[src/rtl/mask_rand_gen_if.sv]
// Seed / randomness handshake between the DIZY masking core and its
// fresh-randomness source.
interface mask_rand_gen_if #(
  parameter int RW = 8
);
  logic          seed_valid;
  logic [63:0]   seed;
  logic          seed_ready;
  logic          en;
  logic [RW-1:0] z;
  logic          z_valid;

  modport master (
    output seed_valid, seed, en,
    input  seed_ready, z, z_valid
  );

  modport slave (
    input  seed_valid, seed, en,
    output seed_ready, z, z_valid
  );
endinterface

[src/rtl/mask_rand_gen.sv]
// Seeded 64-bit Fibonacci LFSR delivering RW fresh bits per cycle to the
// masked AND-XOR gates, with a mandatory warm-up after every seed load.
module mask_rand_gen #(
  parameter int RW     = 8,
  parameter int WARMUP = 64
) (
  input logic            clk,
  input logic            rst,
  mask_rand_gen_if.slave bus
);
  localparam int            CW       = (WARMUP > 1) ? $clog2(WARMUP) : 1;
  localparam logic [CW-1:0] CNT_LAST = CW'(WARMUP - 1);

  typedef enum logic [1:0] {IDLE, WARM, RUN} state_t;

  state_t        r_state;
  logic [63:0]   r_lfsr;
  logic [CW-1:0] r_cnt;
  logic [RW-1:0] r_z;
  logic          r_z_valid;
  logic          r_seed_ready;

  logic [63:0]   w_upd;
  logic [63:0]   w_seed_ld;
  logic          w_accept;

  // RW steps of x^64+x^63+x^61+x^60+1, unrolled into one update
  always_comb begin
    w_upd = r_lfsr;
    for (int i = 0; i < RW; i++)
      w_upd = {w_upd[62:0], w_upd[63] ^ w_upd[62] ^ w_upd[60] ^ w_upd[59]};
  end

  // an all-zero state would lock the LFSR forever
  assign w_seed_ld = (bus.seed == 64'h0) ? 64'h1 : bus.seed;
  assign w_accept  = bus.seed_valid & r_seed_ready;

  always_ff @(posedge clk) begin
    if (rst) begin
      r_state      <= IDLE;
      r_lfsr       <= 64'h0;
      r_cnt        <= '0;
      r_z          <= '0;
      r_z_valid    <= 1'b0;
      r_seed_ready <= 1'b0;
    end else begin
      case (r_state)
        IDLE, RUN: begin
          if (w_accept) begin
            r_lfsr       <= w_seed_ld;
            r_cnt        <= '0;
            r_state      <= WARM;
            r_seed_ready <= 1'b0;
            r_z_valid    <= 1'b0;
            r_z          <= '0;
          end else begin
            r_seed_ready <= 1'b1;
            if (r_state == RUN && bus.en) begin
              r_lfsr <= w_upd;
              r_z    <= w_upd[RW-1:0];
            end
          end
        end
        WARM: begin
          r_lfsr <= w_upd;
          if (r_cnt == CNT_LAST) begin
            r_state      <= RUN;
            r_z          <= w_upd[RW-1:0];
            r_z_valid    <= 1'b1;
            r_seed_ready <= 1'b1;
          end else begin
            r_cnt <= r_cnt + 1'b1;
          end
        end
        default: begin
          r_state      <= IDLE;
          r_z          <= '0;
          r_z_valid    <= 1'b0;
          r_seed_ready <= 1'b0;
        end
      endcase
    end
  end

  assign bus.z          = r_z;
  assign bus.z_valid    = r_z_valid;
  assign bus.seed_ready = r_seed_ready;
endmodule

[src/flat_wrapper.sv]
// flat-port wrapper written by rule: the top's interface ports become plain ports
module mask_rand_gen_flat 
#(
  parameter int RW     = 8,
  parameter int WARMUP = 64
)
  (clk, rst, bus_seed_valid, bus_seed, bus_en, bus_seed_ready, bus_z, bus_z_valid);
  mask_rand_gen_if #(.RW(RW)) bus_i ();
  input logic clk;
  input logic rst;
  input wire logic [$bits(bus_i.seed_valid)-1:0] bus_seed_valid;
  input wire logic [$bits(bus_i.seed)-1:0] bus_seed;
  input wire logic [$bits(bus_i.en)-1:0] bus_en;
  output wire logic [$bits(bus_i.seed_ready)-1:0] bus_seed_ready;
  output wire logic [$bits(bus_i.z)-1:0] bus_z;
  output wire logic [$bits(bus_i.z_valid)-1:0] bus_z_valid;
  assign bus_i.seed_valid = bus_seed_valid;
  assign bus_i.seed = bus_seed;
  assign bus_i.en = bus_en;
  assign bus_seed_ready = bus_i.seed_ready;
  assign bus_z = bus_i.z;
  assign bus_z_valid = bus_i.z_valid;
  mask_rand_gen #(.RW(RW), .WARMUP(WARMUP)) u_core (.clk(clk), .rst(rst), .bus(bus_i));
endmodule
[config.mk]
export PLATFORM = asap7
export DESIGN_NAME = mask_rand_gen_flat
export DESIGN_NICKNAME = d
export VERILOG_FILES = /design/src/rtl/mask_rand_gen_if.sv /design/src/rtl/mask_rand_gen.sv /design/src/flat_wrapper.sv
export SDC_FILE = /design/constraint.sdc
export NUM_CORES = 1
export LEC_CHECK = 0
export ABC_CLOCK_PERIOD_IN_PS = 280
export BUFFER_PORTS_ARGS = -buffer_cell BUFx2_ASAP7_75t_R
export CORE_MARGIN = 2
export CORE_UTILIZATION = 46
export CORNER = TC
export CTS_CLUSTER_DIAMETER = 20
export DETAILED_ROUTE_END_ITERATION = 12
export PLACE_DENSITY_LB_ADDON = 0.2
export SETUP_SLACK_MARGIN = 10.0
export SYNTH_ARGS = -nofsm -noshare
export SYNTH_HDL_FRONTEND = slang
export SYNTH_SLANG_ARGS = --single-unit
export TNS_END_PERCENT = 1
[constraint.sdc]
# times in ps, capacitances in fF
create_clock -name clk -period 280 [get_ports clk]
set_input_delay 42 -clock clk [delete_from_list [all_inputs] [get_ports clk]]
set_output_delay 42 -clock clk [all_outputs]
set_load 0.5 [all_outputs]
==> results of run 1 <==
==> power by group through the flow <==
stage / combinational [uW] / sequential (uW) / clock, uW
6_report: 257 / 426 / 246
5_1_grt: 271 / 428 / 260
4_1_cts: 259 / 426 / 248
3_5_place_dp: 257 / 440 / 0
3_3_place_gp: 256 / 441 / 0
2_1_floorplan: 211 / 436 / 0
==> routing by layer <==
layer	global-route usage, %	up-vias	routed length (um)
M7	0	-	0
M4	2.29	63	99
M5	3.30	0	83
M1	-	1727	-
M3	12.2	187	619
M6	0	0	0
M2	15.9	2371	581
==> what timing repair did <==
action                                  in CTS  in global routing
resized for setup                            0                  1
endpoints found under the setup margin      20                  3
pin swaps                                    1                  0
setup buffers                                1                  0
==> layout make-up <==
type                            instances  area, um^2
Inverter                               17       0.846
Fill cell                             693        59.2
Clock inverter                          2       0.190
Timing Repair Buffer                   99        8.09
Tap cell                               84        2.45
Sequential cell                        81        23.6
Clock buffer                           14        1.82
Multi-Input combinational cell        290        35.4
==> worst max path at each step <==
stage                              to          startpoint  slack (ps)
floorplan             u_core.r_cnt[3]     u_core.r_cnt[0]          14
CTS                 u_core.r_lfsr[46]  u_core.bus.z_valid          19
global placement    u_core.r_lfsr[43]  u_core.bus.z_valid          15
detailed placement  u_core.r_lfsr[34]  u_core.bus.z_valid          12
global route        u_core.r_lfsr[21]  u_core.bus.z_valid           9
finish              u_core.r_lfsr[18]  u_core.bus.z_valid          16
==> metrics by stage <==
step / worst slack (ps) / instances / area, um^2 / hold slack (ps) / util (%)
after floorplan: 14.5 / 425 / 63.0 / 50.5 / -
after global placement: 14.8 / 570 / 70.3 / 51.7 / 53.4
after detailed placement: 12.3 / 570 / 70.3 / 52.4 / 53.4
after CTS: 19.0 / 587 / 72.4 / 9.92 / 55.0
after global routing: 8.89 / 587 / 72.4 / 9.30 / 55.0
final: 16.2 / 587 / 72.4 / 13.0 / 55.0
==> flip-flops by register name (all words and copies together), names as in the netlist <==
register	count
u_core.r_cnt	6
u_core.r_lfsr	64
u_core.bus.z	8
u_core.bus.z_valid	1
u_core.r_state	1
u_core.bus.seed_ready	1
==> worst max-delay path, stage by stage (launching register included) <==
cell	delay, ps
DFFHQNx1	72
INVx6	12
AO221x2	40
OA21x2	31
BUFx6f	28
OA211x2	45
AOI211x1	16
==> cell usage after synthesis, drive strengths merged, types with 4 or more instances <==
library cell	instances
AO21	10
OA211	63
XNOR2	19
OA21	4
AND2	5
DFFHQN	81
OAI22	6
OR4	11
NAND2	63
BUF	37
NOR2	14
AOI211	56
OR3	6
OR5	9
INV	17
AO22	7
==> logic make-up (layout without fill, tap and decap cells) <==
logic type	Yosys count	in the layout	share of synthesized area, %
xor+xnor	21	21	5.34
simple gates	112	112	16.2
flops	81	81	37.5
compound gates	157	157	34.6
buf+inv	54	132	6.34
==> flow_metrics.tcl, run 1 <==
set metrics [dict create \
    power_uw 929 \
    end_kind "flip-flop" \
    syn-num-nets 493 \
    vdd_drop_max_mv 3.79 \
    cp.arrival_ps 314 \
    min_delay_worst_endpoint "u_core.bus.seed_ready" \
    period_share_pct 94.2 \
    final_cell_mix "81 x DFFHQNx1, 79 x BUFx2, 63 x OA211x2, 63 x NAND2x1, 56 x AOI211x1" \
    rr_startpoint "u_core.bus.z_valid" \
    ff2ff_setup_slack_ps 16 \
    cts_sinks 81 \
    clk_pin_slew_ps 24 \
    finalHoldViolations 0 \
    synthArstFlopShare_pct 0 \
    status "completed" \
    finalSetupViolCount 0 \
    p_leak_uw 0.0572 \
    start_util_pct 47.9 \
    powerDensity_nw_per_um2 12800 \
    rr_worst_depth 6 \
    start_kind "flip-flop" \
    reg2reg_to "u_core.r_lfsr[18]" \
    post-dp-hpwl_um 1050 \
    clock.fmax_ghz 3.79 \
    final_common_cell "DFFHQNx1" \
    drc 0 \
    pwr-share-seq_pct 45.8 \
    worst-path-max-fanout 23 \
    rsz0062_at_grt "yes" \
    slew_violations 0 \
    synth_top_area_share_pct 37.5 \
    area_growth_pct 14.9 \
    htreeDepth 3 \
    synth.area.top_cells "DFFHQNx1 37%, AOI211x1 16%, OA211x2 12%" \
    cts_buffer_depth 2 \
    grtUsageTotal_pct 6.86 \
    dieArea_um2 247 \
    num_rows 42 \
    drt-vias-per-instance 7.41 \
    grt_max_degree 41 \
    critPathRequiredTime_ps 330 \
    intPower_uw 657 \
    p_clk_share_pct 26.4 \
    clock-root-buffer "BUFx4" \
    synth.largest_area_cell "DFFHQNx1" \
    grt_overflow 0 \
    slew_headroom_pct 59.2 \
    drive_above_1_share_pct 43.1 \
    synth_cells 425 \
    hold_buffers 0 \
    hold_depth 2 \
    diodes 0 \
    place.gp.congestion 0.542 \
    min-delay-start "rst" \
    drtPass1Iterations 4 \
    cts_tree "built" \
    finish.net_count 566 \
    ys_warn_count 1 \
    period_minus_slack_ps 264 \
    totalWireLength_um 1380 \
    dieHeight_um 15.7 \
    grt_pass1_wl_um 2170 \
    worstMarginPinSlew_ps 131 \
    switching_power_uw 272 \
    io_pins 78 \
    clock_latency_ps 64 \
    power_switching_share_pct 29.2 \
    min_path_type "in2reg" \
    cts_buffers 9 \
    core_area_um2 132 \
    synthesis.area_um2 63.0 \
    route.detailed.wl_per_inst_um 2.36 \
    fin_skew_ps 4.28 \
    p_comb_share_pct 27.7 \
    num_vias 4348 \
    antenna_left 0 \
    avgSynthCellArea_um2 0.148 \
    port_buffers 77 \
    first_global_vias 4075 \
    cap_violations 0 \
    synth.distinct_cells 31 \
    die_x_um 15.7 \
    drt_iter0_drc 190 \
    crit_type "reg2reg" \
    ys_seq_elements 81 \
    fin_tns_setup_ps 0 \
    ys_seq_area_share_pct 37.5 \
    yosys_most_used_dff "DFFHQNx1" \
]
(Power assumes the default switching activity.)
==> inputs of run 2 (changes only) <==
--- a/config.mk
+++ b/config.mk
@@ -7,8 +7,9 @@
 export LEC_CHECK = 0
 export ABC_CLOCK_PERIOD_IN_PS = 280
 export BUFFER_PORTS_ARGS = -buffer_cell BUFx2_ASAP7_75t_R
+export CORE_ASPECT_RATIO = 1.25
 export CORE_MARGIN = 2
-export CORE_UTILIZATION = 46
+export CORE_UTILIZATION = 45
 export CORNER = TC
 export CTS_CLUSTER_DIAMETER = 20
 export DETAILED_ROUTE_END_ITERATION = 12
==> flow_metrics.tcl, run 2 (synthesis results as in run 1) <==
set metrics [dict create \
    start_util_pct 46.2 \
    largest_reg_flops 64 \
    fin_skew_ps 3.85 \
    max_flop_register "u_core.r_lfsr" \
    dieHeight_um 17.2 \
    fin_tns_setup_ps 0 \
    first_global_vias 4205 \
    clock_latency_ps 64 \
    io_pins 78 \
    cts_buffer_depth 2 \
    vdd_drop_max_mv 5.32 \
    rsz0062_at_grt "yes" \
    period_share_pct 96.4 \
    pwr-share-seq_pct 44.1 \
    finish.net_count 562 \
    clock.fmax_ghz 3.71 \
    totalWireLength_um 1400 \
    hold_buffers 0 \
    end_kind "flip-flop" \
    crit_chain "INVx2 -> AO221x2 -> OA21x2 -> BUFx12f -> OA211x2 -> AOI211x1" \
    slowest_delay_ps 68 \
    route.detailed.wl_per_inst_um 2.36 \
    cap_violations 0 \
    worst-path-max-fanout 44 \
    post-dp-hpwl_um 1040 \
    grt_overflow 0 \
    grtUsageTotal_pct 6.78 \
    drive_above_1_share_pct 42.7 \
    power_switching_share_pct 28.2 \
    area_growth_pct 15.9 \
    drtPass1Iterations 4 \
    antenna_left 0 \
    powerDensity_nw_per_um2 13300 \
    wl_m2_um 534 \
    slew_violations 0 \
    final_common_cell "DFFHQNx1" \
    intPower_uw 695 \
    drc 0 \
    pre_cts_ws_ps 18.8 \
    diodes 0 \
    p_clk_share_pct 29.4 \
    crit_slowest_cell "DFFHQNx1" \
    hold_slack_ps 17.7 \
    final_cell_mix "81 x DFFHQNx1, 77 x BUFx2, 63 x OA211x2, 63 x NAND2x1, 56 x AOI211x1" \
    worstMarginPinSlew_ps 118 \
    period_minus_slack_ps 270 \
    critPathRequiredTime_ps 328 \
    num_vias 4363 \
    min_path_type "in2reg" \
    clock-root-buffer "BUFx4" \
    htreeDepth 3 \
    wl_m3_um 706 \
    switching_power_uw 272 \
    start_kind "flip-flop" \
    crit_type "reg2reg" \
    status "completed" \
    drt_iter0_drc 125 \
    cts_buffers 9 \
    num_rows 48 \
    clk_pin_slew_ps 25 \
    slew_headroom_pct 63.0 \
    core_area_um2 136 \
    fin_ws_ps 10.1 \
    cts_tree "built" \
    die_x_um 14.6 \
    top_layer "M5" \
    finalSetupViolCount 0 \
    port_buffers 77 \
    p_comb_share_pct 26.5 \
    p_leak_uw 0.0578 \
    wl_m4_um 85 \
    drt-vias-per-instance 7.33 \
    place.gp.congestion 0.560 \
    grt_max_degree 63 \
    finalHoldViolations 0 \
    grt_pass1_wl_um 2200 \
    dieArea_um2 251 \
    cp.arrival_ps 318 \
    cts_sinks 81 \
]
run 2: critical path: cells and delay by family, from the launching register on:
family,cells,cell delay [ps]
compound gates,4,133
buf+inv,2,41
flops,1,68
run 2: layout make-up:
| cell class | instances | area, um^2 |
|---|---|---|
| Multi-Input combinational cell | 290 | 35.4 |
| Clock buffer | 15 | 2.35 |
| Tap cell | 96 | 2.80 |
| Timing Repair Buffer | 95 | 7.95 |
| Inverter | 17 | 0.846 |
| Sequential cell | 81 | 23.6 |
| Fill cell | 721 | 63.4 |
| Clock inverter | 1 | 0.0729 |
run 2: what timing repair did:
item / in CTS / in global routing
setup endpoints to repair: 0 / 48
gates resized for setup: 0 / 4
setup buffers: 0 / 2
run 2: worst paths after layout:
kind | from | end | slack, ps | cells past startpoint
worst max-delay path | u_core.bus.seed_ready | u_core.r_lfsr[43] | 10 | 6
worst min-delay path | rst | u_core.bus.seed_ready | 18 | 3
worst max register to register | u_core.bus.seed_ready | u_core.r_lfsr[43] | 10 | 6
worst min register to register | u_core.bus.z[4] | u_core.bus.z[4] | 52 | 1
run 2: stage by stage:
step	instance area (um^2)	utilization [%]	power (uW)	std cells
finish	73.0	53.5	968	595
global route	73.0	53.5	997	595
CTS	72.6	53.2	969	593
detailed placement	70.2	51.4	694	577
global placement	70.2	51.4	694	577
floorplan	63.0	-	647	425
run 2: metal layers:
layer,up-vias,global-route usage (%)
M1,1719,-
M2,2374,14.5
M3,207,13.5
M4,63,1.93
M5,0,3.11
M6,0,0
M7,-,0
run 2: power groups by stage:
stage	clock [uW]	sequential (uW)	combinational [uW]
floorplan	0	436	211
global placement	0	441	253
detailed placement	0	441	253
CTS	287	427	255
global route	298	429	269
finish	284	427	257
==> inputs of run 3 (changes only) <==
--- a/config.mk
+++ b/config.mk
@@ -6,10 +6,10 @@
 export NUM_CORES = 1
 export LEC_CHECK = 0
 export ABC_CLOCK_PERIOD_IN_PS = 280
-export BUFFER_PORTS_ARGS = -buffer_cell BUFx2_ASAP7_75t_R
-export CORE_ASPECT_RATIO = 1.25
+export BUFFER_PORTS_ARGS = -buffer_cell BUFx3_ASAP7_75t_R
+export CORE_ASPECT_RATIO = 0.9
 export CORE_MARGIN = 2
-export CORE_UTILIZATION = 45
+export CORE_UTILIZATION = 57
 export CORNER = TC
 export CTS_CLUSTER_DIAMETER = 20
 export DETAILED_ROUTE_END_ITERATION = 12
==> flow_metrics.tcl, run 3 (synthesis results as in run 1) <==
set metrics [dict create \
    port_buffers 77 \
    slew_headroom_pct 66.6 \
    cp.arrival_ps 316 \
    place.gp.congestion 0.590 \
    cts_buffers 9 \
    cap_violations 0 \
    slowest_delay_ps 65 \
    cp-endpoint "u_core.r_lfsr[54]" \
    reg2reg_to "u_core.r_lfsr[54]" \
    clock.fmax_ghz 3.73 \
    crit_chain "INVx2 -> OA211x2 -> BUFx10 -> NAND2x1 -> OA211x2 -> AOI211x1" \
    post_dp_cell_area_um2 70.9 \
    crit_start "u_core.bus.seed_ready" \
    wl_m4_um 154 \
    clock-root-buffer "BUFx4" \
    rr_worst_depth 6 \
    powerDensity_nw_per_um2 12100 \
    drt-vias-per-instance 7.74 \
    grt_overflow 0 \
    diodes 0 \
    grt_use_m3_pct 13.3 \
    start_kind "flip-flop" \
    wl_m3_um 597 \
    fin_tns_setup_ps 0 \
    cp_top_family "compound AO/OA/AOI/OAI gates" \
    ff2ff_setup_slack_ps 12 \
    rsz0062_at_grt "no" \
    htreeDepth 3 \
    rr_startpoint "u_core.bus.seed_ready" \
    totalWireLength_um 1370 \
    drive_above_1_share_pct 43.0 \
    fin_util_pct 68.0 \
    drt_iter0_drc 133 \
    num_vias 4443 \
    busiest_layer "M2" \
    m4_usage_pct 3.40 \
    grtUsageTotal_pct 7.74 \
    critPathRequiredTime_ps 328 \
    final_cell_mix "94 x BUFx3, 81 x DFFHQNx1, 63 x OA211x2, 63 x NAND2x1, 56 x AOI211x1" \
    clock_latency_ps 64 \
    slew_violations 0 \
    min_path_type "in2reg" \
    antenna_left 0 \
    path_depth 6 \
    grt_max_degree 59 \
    crit_type "reg2reg" \
    cts_tree "built" \
    max_flop_register "u_core.r_lfsr" \
    largest_reg_flops 64 \
    worstMarginPinSlew_ps 107 \
    final_common_cell "BUFx3" \
    fill_cells 533 \
    crit_slowest_cell "DFFHQNx1" \
    status "completed" \
    post-dp-hpwl_um 1010 \
    cts_sinks 81 \
    drc 0 \
    drtPass1Iterations 4 \
    path_common_cell "OA211x2" \
    route.detailed.wl_per_inst_um 2.38 \
    critPathBufInv 2 \
    finalHoldViolations 0 \
    dieHeight_um 14.0 \
    finalSetupViolCount 0 \
    end_kind "flip-flop" \
    io_pins 78 \
    vdd_drop_max_mv 6.46 \
    fin_skew_ps 4.13 \
    wl_m2_um 558 \
    p_leak_uw 0.0599 \
    num_rows 36 \
    grt_pass1_wl_um 2130 \
    final_area_um2 72.8 \
    grt_use_m2_pct 18.8 \
    core_area_um2 107 \
    first_global_vias 4089 \
    area_growth_pct 15.6 \
    cts_buffer_depth 2 \
    period_share_pct 95.8 \
    die_x_um 15.1 \
    finish.net_count 567 \
    dieArea_um2 211 \
    start_util_pct 58.9 \
    clk_pin_slew_ps 25 \
    worst-path-max-fanout 36 \
    period_minus_slack_ps 268 \
]
[run 3: layout make-up]
class / count / area (um^2) / share of cell area [%]
Multi-Input combinational cell: 290 / 35.4 / 48.6
Sequential cell: 81 / 23.6 / 32.4
Timing Repair Buffer: 100 / 9.54 / 13.1
Tap cell: 72 / 2.10 / 2.88
Clock buffer: 11 / 1.11 / 1.52
Inverter: 17 / 0.846 / 1.16
Clock inverter: 3 / 0.219 / 0.300
[run 3: what timing repair did]
action / in CTS / in global routing
pin swaps: 0 / 6
gates resized for setup: 0 / 2
hold buffers: 0 / 0
setup endpoints to repair: 38 / 56
setup buffers: 2 / 4
[run 3: through the flow]
step                      hold slack, ps  cells  setup slack (ps)  total power (uW)
after global routing                13.0    574              9.16               905
after CTS                           14.8    570              12.5               877
after detailed placement            52.2    554              11.4               702
after floorplan                     50.5    425              14.5               647
final                               16.0    574              11.9               879
after global placement              52.3    554              15.0               700
[run 3: worst min path at each step]
stage / from / to / slack (ps) / cells past startpoint
after global placement: u_core.bus.z[0] / u_core.bus.z[0] / 52 / 1
after detailed placement: u_core.bus.z[2] / u_core.bus.z[2] / 52 / 1
after global routing: bus_seed[2] / u_core.r_lfsr[2] / 13 / 3
final: rst / u_core.bus.seed_ready / 16 / 2
after CTS: bus_seed[2] / u_core.r_lfsr[2] / 15 / 3
after floorplan: u_core.bus.z[1] / u_core.bus.z[1] / 51 / 1
[run 3: layer usage]
layer | vias to the layer above | share of wire [%]
M7 | - | 0
M5 | 0 | 4.2
M6 | 0 | 0
M1 | 1727 | -
M4 | 54 | 11
M3 | 296 | 44
M2 | 2366 | 41
[run 3: power breakdown]
part	internal (uW)	switching (uW)	total (uW)
clock network	72.3	114	186
registers	399	28.5	427
logic	140	125	266
total	611	268	879
